$ cat src/rtl/csa_mult_pkg.sv
// Shared types and defaults for the carry-save iterative multiplier.
package csa_mult_pkg;
   localparam int DEF_WIDTH = 32;

   typedef enum logic [1:0] {
      IDLE    = 2'd0,
      REDUCE  = 2'd1,
      RESOLVE = 2'd2,
      DONE    = 2'd3
   } csa_state_t;
endpackage

$ cat src/rtl/csa_row.sv
// One row of independent full-adder cells: x + y + z == s + 2*c, bitwise.
module csa_row #(
   parameter int WIDTH = 8
) (
   input  logic [WIDTH-1:0] x,
   input  logic [WIDTH-1:0] y,
   input  logic [WIDTH-1:0] z,
   output logic [WIDTH-1:0] s,
   output logic [WIDTH-1:0] c
);
   for (genvar i = 0; i < WIDTH; i++) begin : g_fa
      assign s[i] = x[i] ^ y[i] ^ z[i];
      assign c[i] = (x[i] & y[i]) | (x[i] & z[i]) | (y[i] & z[i]);
   end
endmodule

$ cat src/rtl/csa_mult_sequencer.sv
// Iterative unsigned multiplier: one partial product per cycle through a shared
// carry-save row, then one carry-propagate add. Optional: CSA_MULT_EARLY_TERM_EN.
module csa_mult_sequencer
   import csa_mult_pkg::*;
#(
   parameter int WIDTH = DEF_WIDTH,
   parameter int CNT_W = $clog2(WIDTH + 1)
) (
   input  logic               clk,
   input  logic               rst,
   input  logic               in_valid,
   output logic               in_ready,
   input  logic [WIDTH-1:0]   a,
   input  logic [WIDTH-1:0]   b,
   output logic               out_valid,
   input  logic               out_ready,
   output logic [2*WIDTH-1:0] product,
   output logic               busy
);
   localparam int PW = 2 * WIDTH;

   csa_state_t       state_q, state_d;
   logic [PW-1:0]    mcand_q, mcand_d;
   logic [WIDTH-1:0] mplier_q, mplier_d;
   logic [PW-1:0]    sum_q, sum_d;
   logic [PW-1:0]    carry_q, carry_d;
   logic [CNT_W-1:0] cnt_q, cnt_d;
   logic [PW-1:0]    product_q, product_d;
   logic             out_valid_q, out_valid_d;

   logic [PW-1:0]    pp;
   logic [PW-1:0]    csa_s;
   logic [PW-1:0]    csa_c;
   logic [WIDTH-1:0] mplier_shift;
   logic             last_pp;

   assign pp           = mplier_q[0] ? mcand_q : '0;
   assign mplier_shift = mplier_q >> 1;

   csa_row #(.WIDTH(PW)) u_row (
      .x (sum_q),
      .y (carry_q),
      .z (pp),
      .s (csa_s),
      .c (csa_c)
   );

`ifdef CSA_MULT_EARLY_TERM_EN
   // Stop once no set multiplier bits remain to be folded in.
   assign last_pp = (mplier_shift == '0) || (cnt_q == CNT_W'(WIDTH - 1));
`else
   assign last_pp = (cnt_q == CNT_W'(WIDTH - 1));
`endif

   always_ff @(posedge clk) begin
      if (rst) begin
         state_q     <= IDLE;
         mcand_q     <= '0;
         mplier_q    <= '0;
         sum_q       <= '0;
         carry_q     <= '0;
         cnt_q       <= '0;
         product_q   <= '0;
         out_valid_q <= 1'b0;
      end else begin
         state_q     <= state_d;
         mcand_q     <= mcand_d;
         mplier_q    <= mplier_d;
         sum_q       <= sum_d;
         carry_q     <= carry_d;
         cnt_q       <= cnt_d;
         product_q   <= product_d;
         out_valid_q <= out_valid_d;
      end
   end

   always_comb begin
      state_d     = state_q;
      mcand_d     = mcand_q;
      mplier_d    = mplier_q;
      sum_d       = sum_q;
      carry_d     = carry_q;
      cnt_d       = cnt_q;
      product_d   = product_q;
      out_valid_d = out_valid_q;
      unique case (state_q)
         IDLE: begin
            if (in_valid) begin
               mcand_d  = {{WIDTH{1'b0}}, a};
               mplier_d = b;
               sum_d    = '0;
               carry_d  = '0;
               cnt_d    = '0;
               state_d  = REDUCE;
`ifdef CSA_MULT_EARLY_TERM_EN
               if (b == '0) state_d = RESOLVE;
`endif
            end
         end
         REDUCE: begin
            // Carries carry weight 2; the bit shifted out is beyond the product width.
            sum_d    = csa_s;
            carry_d  = csa_c << 1;
            mcand_d  = mcand_q << 1;
            mplier_d = mplier_shift;
            cnt_d    = cnt_q + CNT_W'(1);
            if (last_pp) state_d = RESOLVE;
         end
         RESOLVE: begin
            product_d   = sum_q + carry_q;
            out_valid_d = 1'b1;
            state_d     = DONE;
         end
         DONE: begin
            if (out_ready) begin
               out_valid_d = 1'b0;
               state_d     = IDLE;
            end
         end
         default: state_d = IDLE;
      endcase
   end

   assign in_ready  = (state_q == IDLE);
   assign busy      = (state_q != IDLE);
   assign out_valid = out_valid_q;
   assign product   = product_q;
endmodule

$ cat config.mk
export PLATFORM = asap7
export DESIGN_NAME = csa_mult_sequencer
export DESIGN_NICKNAME = d
export VERILOG_FILES = /design/src/rtl/csa_mult_pkg.sv /design/src/rtl/csa_row.sv /design/src/rtl/csa_mult_sequencer.sv
export SDC_FILE = /design/constraint.sdc
export NUM_CORES = 1
export LEC_CHECK = 0
export BUFFER_PORTS_ARGS = -buffer_cell BUFx4_ASAP7_75t_R
export CORE_ASPECT_RATIO = 2
export CORE_UTILIZATION = 35
export CORNER = TC
export DETAILED_ROUTE_END_ITERATION = 10
export REMOVE_ABC_BUFFERS = 1
export SYNTH_ARGS = -nofsm -noshare
export SYNTH_HDL_FRONTEND = slang
export SYNTH_SLANG_ARGS = --single-unit
$ cat constraint.sdc
# times in ps, capacitances in fF
create_clock -name clk -period 630 [get_ports clk]
set_clock_uncertainty 10 [all_clocks]
set_input_delay 63 -clock clk [delete_from_list [all_inputs] [get_ports clk]]
set_output_delay 63 -clock clk [all_outputs]
set_load 1 [all_outputs]
==> summary.md <==
| Metric | Value |
|---|---|
| Hold WC Path Type | `input port to flip-flop` |
| Synth top area share | `27.1%` |
| Fmax | `between 2000 and 2500 MHz` |
| Final min period | `456 ps` |
| Row count | `157` |
| Reg2Reg Setup Slack | `174 ps` |
| Clock Latency Late Sink | `91 ps` |
| Largest net degree at the start of global routing | `96` |
| First-pass GRT wire length | `~13000 um` |
| Vias per cell | `8.45` |
| Clock Path Buffers | `3` |
| Pre-CTS setup slack | `185 ps` |
| Syn. warnings | `1` |
| CP required | `~700 ps` |
| Int Pwr | `872 uW` |
| Endpoints failing hold | `0` |
| TritonCTS Buffers | `18` |
| Maximum vdd drop | `roughly 2200 uV` |
| # setup viols final | `0` |
| Via Count | `between 20000 and 25000` |
| Placed wire-length estimate | `6420 um` |
| Tightest Pin Transition | `286 ps` |
| Cell family with most CP delay | `simple AND/OR/NAND/NOR gates` |
| Total Wirelength | `roughly 8600 um` |
| Synth area leader | `DFFHQNx1` |
| Fin Setup TNS | `0 ps` |
| Mapped Avg Cell Area | `0.129 um^2` |
| 1st-pass router iterations | `4` |
| Fin util | `37.0%` |
| Max incr delay on CP | `70 ps` |
| Final #Nets | `2476` |
| Yosys reg bits | `between 200 and 300` |
| Cell Chain, Critical Path | `INVx1 > FAx1 > MAJx2 > MAJx2 > OA221x2 > OA21x2 > OA21x2 > OR5x1 > AND5x1 > OR4x1` |
| FILL cells | `4303` |
| Cell Area, Synth | `319 um^2` |
| PD cells | `3560 mW/mm^2` |
| P_leak | `333 nW` |
| Clk pwr share | `39.3%` |
| Placed Instances | `2700` |
| # clock sinks | `296` |
| Area growth syn-to-layout | `4.69%` |
| Sw power | `roughly 320 uW` |
| Critical-path top delay cell | `DFFHQNx1` |
| CTS clk-pin slew, worst paths | `~20 ps` |
| Final worst setup slack | `174 ps` |
| Logic pwr share | `11.1%` |
| Fin cells | `2733` |
| Top Ports | `135` |
| DRT iter0 DRCs | `454` |
| CTS root buf | `BUFx8` |
| Worst setup SP type | `flip-flop` |
| Layout cell share with drive strength beyond 1 | `41.8%` |
| Final Cycle Share | `between 70 and 80%` |
| Die height | `around 45 um` |
| Yosys cell types | `42` |
| DRC | `0` |
| Worst path buffer plus inverter count | `1` |
| Starting Density | `35.4%` |
| Post-synthesis sequential area ratio | `27.1%` |
| Max-slew headroom | `10.5%` |
| Critical path data arrival time | `529 ps` |
| Top cells by area, synth | `DFFHQNx1, OA21x2, BUFx2` |
| Final Max Tran Viols | `0` |
| Kind of critical path | `flip-flop to flip-flop` |
| TritonCTS clock tree | `done` |
| WL/cell | `between 3 and 4 um` |
| RSZ-0062 raised after global routing | `no` |
| Max Cap Viol | `0` |
| Gr usage total | `9.65%` |
| Vias in the first global route | `21700` |
| GPL Wtd Cong | `0.619` |
| Chip Width | `23.3 um` |
| Setup Buffers After CTS | `0` |
| Final ANT Viol Nets | `0` |
| Outcome | `complete, no violations` |
| Total grt overflow | `0` |
| Post-synthesis cell count | `between 2000 and 2500` |
| Die ar. | `0.00104 mm^2` |
| CORE AREA | `902 um^2` |
| # port buffers | `134` |
| Antenna cells | `0` |
| # H-tree levels | `1` |
| CP endpoint kind | `flip-flop` |
| Crit-path max FO | `5` |
| Switching Share | `26.5%` |
| Sequential power share | `49.6%` |
[cell usage in the layout (no fill, tap or decap), drive strengths merged, types with 17 or more instances in the layout]
cell	synthesis	final
BUF	260	193
OR4	39	39
AOI21	80	80
XNOR2	100	100
INV	115	120
AND4	99	99
OA211	115	115
AOI211	81	81
XOR2	62	62
OAI22	99	99
DFFHQN	296	296
OA21	246	246
NAND2	132	132
AO21	160	160
AO221	24	24
AND2	150	150
OAI21	83	83
OR3	83	83
NOR2	27	27
MAJ	46	46
OR2	52	52
OA22	17	17
AND3	34	34
[stage by stage]
step           hold slack, ps  power (mW)  instance area (um^2)
6_report                 7.74        1.19                   334
5_1_grt                 0.645        1.21                   334
2_1_floorplan            44.8       0.721                   299
3_3_place_gp             47.2       0.740                   326
4_1_cts                 0.700        1.20                   334
3_5_place_dp             47.1       0.741                   326
[area by class of cell]
cell class / count / area, um^2 / share of cell area, %
repair buffers: 166 / 17.4 / 5.21
clock buffers: 27 / 7.35 / 2.20
flip-flops and latches: 296 / 86.3 / 25.9
well taps: 314 / 9.16 / 2.74
inverters: 115 / 5.07 / 1.52
clock inverters: 5 / 0.423 / 0.127
multi-input cells: 1810 / 208 / 62.3
[routing by layer]
layer | up-vias | global-route usage (%) | wire [um]
M1 | 8814 | - | -
M2 | 13200 | 18.2 | 2810
M3 | 966 | 23.7 | 4970
M4 | 149 | 1.13 | 425
M5 | 0 | 2.93 | 371
M6 | 0 | 0 | 0
M7 | - | 0 | 0
[registers in the layout, indices dropped and copies added, names as in the netlist]
signal     count
carry_q       63
cnt_q          6
mcand_q       64
mplier_q      32
out_valid      1
product       64
state_q        2
sum_q         64
[cell families (layout without fill, tap and decap cells)]
group           count (synthesis)  in the layout  synth area share (%)
compound gates                957            957                  36.4
simple gates                  644            644                  18.7
buf+inv                       375            313                  7.67
flops                         296            296                  27.1
xor+xnor                      162            162                  8.18
fa+ha+maj                      47             47                  1.96
[what timing repair did]
action	in CTS	in global routing
hold buffers	1	0
resized for setup	0	0
setup endpoints to repair	0	0
hold endpoints to repair	2	0
[power by group through the flow]
stage | sequential (mW) | clock (mW) | combinational [mW]
after floorplan | 0.613 | 0 | 0.108
after global placement | 0.609 | 0 | 0.131
after detailed placement | 0.609 | 0 | 0.132
after CTS | 0.590 | 0.473 | 0.132
after global routing | 0.589 | 0.486 | 0.138
final | 0.589 | 0.466 | 0.132
[cells in the mapped netlist, drive strengths merged]
master,n
AO22,5
INV,115
AO211,5
OA22,17
OA21,246
AO21,160
FA,1
AOI221,5
AOI22,7
AO31,3
OA31,11
OAI21,83
OR5,11
OR3,83
AO221,24
AND3,34
OA221,8
NAND2,132
AOI211,81
NOR3,4
XNOR2,100
AOI21,80
AO32,6
NAND3,6
BUF,260
OR4,39
OAI22,99
DFFHQN,296
AND4,99
AND2,150
MAJ,46
XOR2,62
OA222,2
OA211,115
OR2,52
AND5,7
NOR2,27
[final timing paths]
| check | start | to | depth (start not counted) |
|---|---|---|---|
| setup / recovery | carry_q[2] | product[53] | 10 |
| hold / removal | in_valid | state_q[0] | 2 |
| setup reg to reg | carry_q[2] | product[53] | 10 |
| hold reg to reg | mplier_q[22] | mplier_q[22] | 1 |
Power figures use the tool's default switching activity.
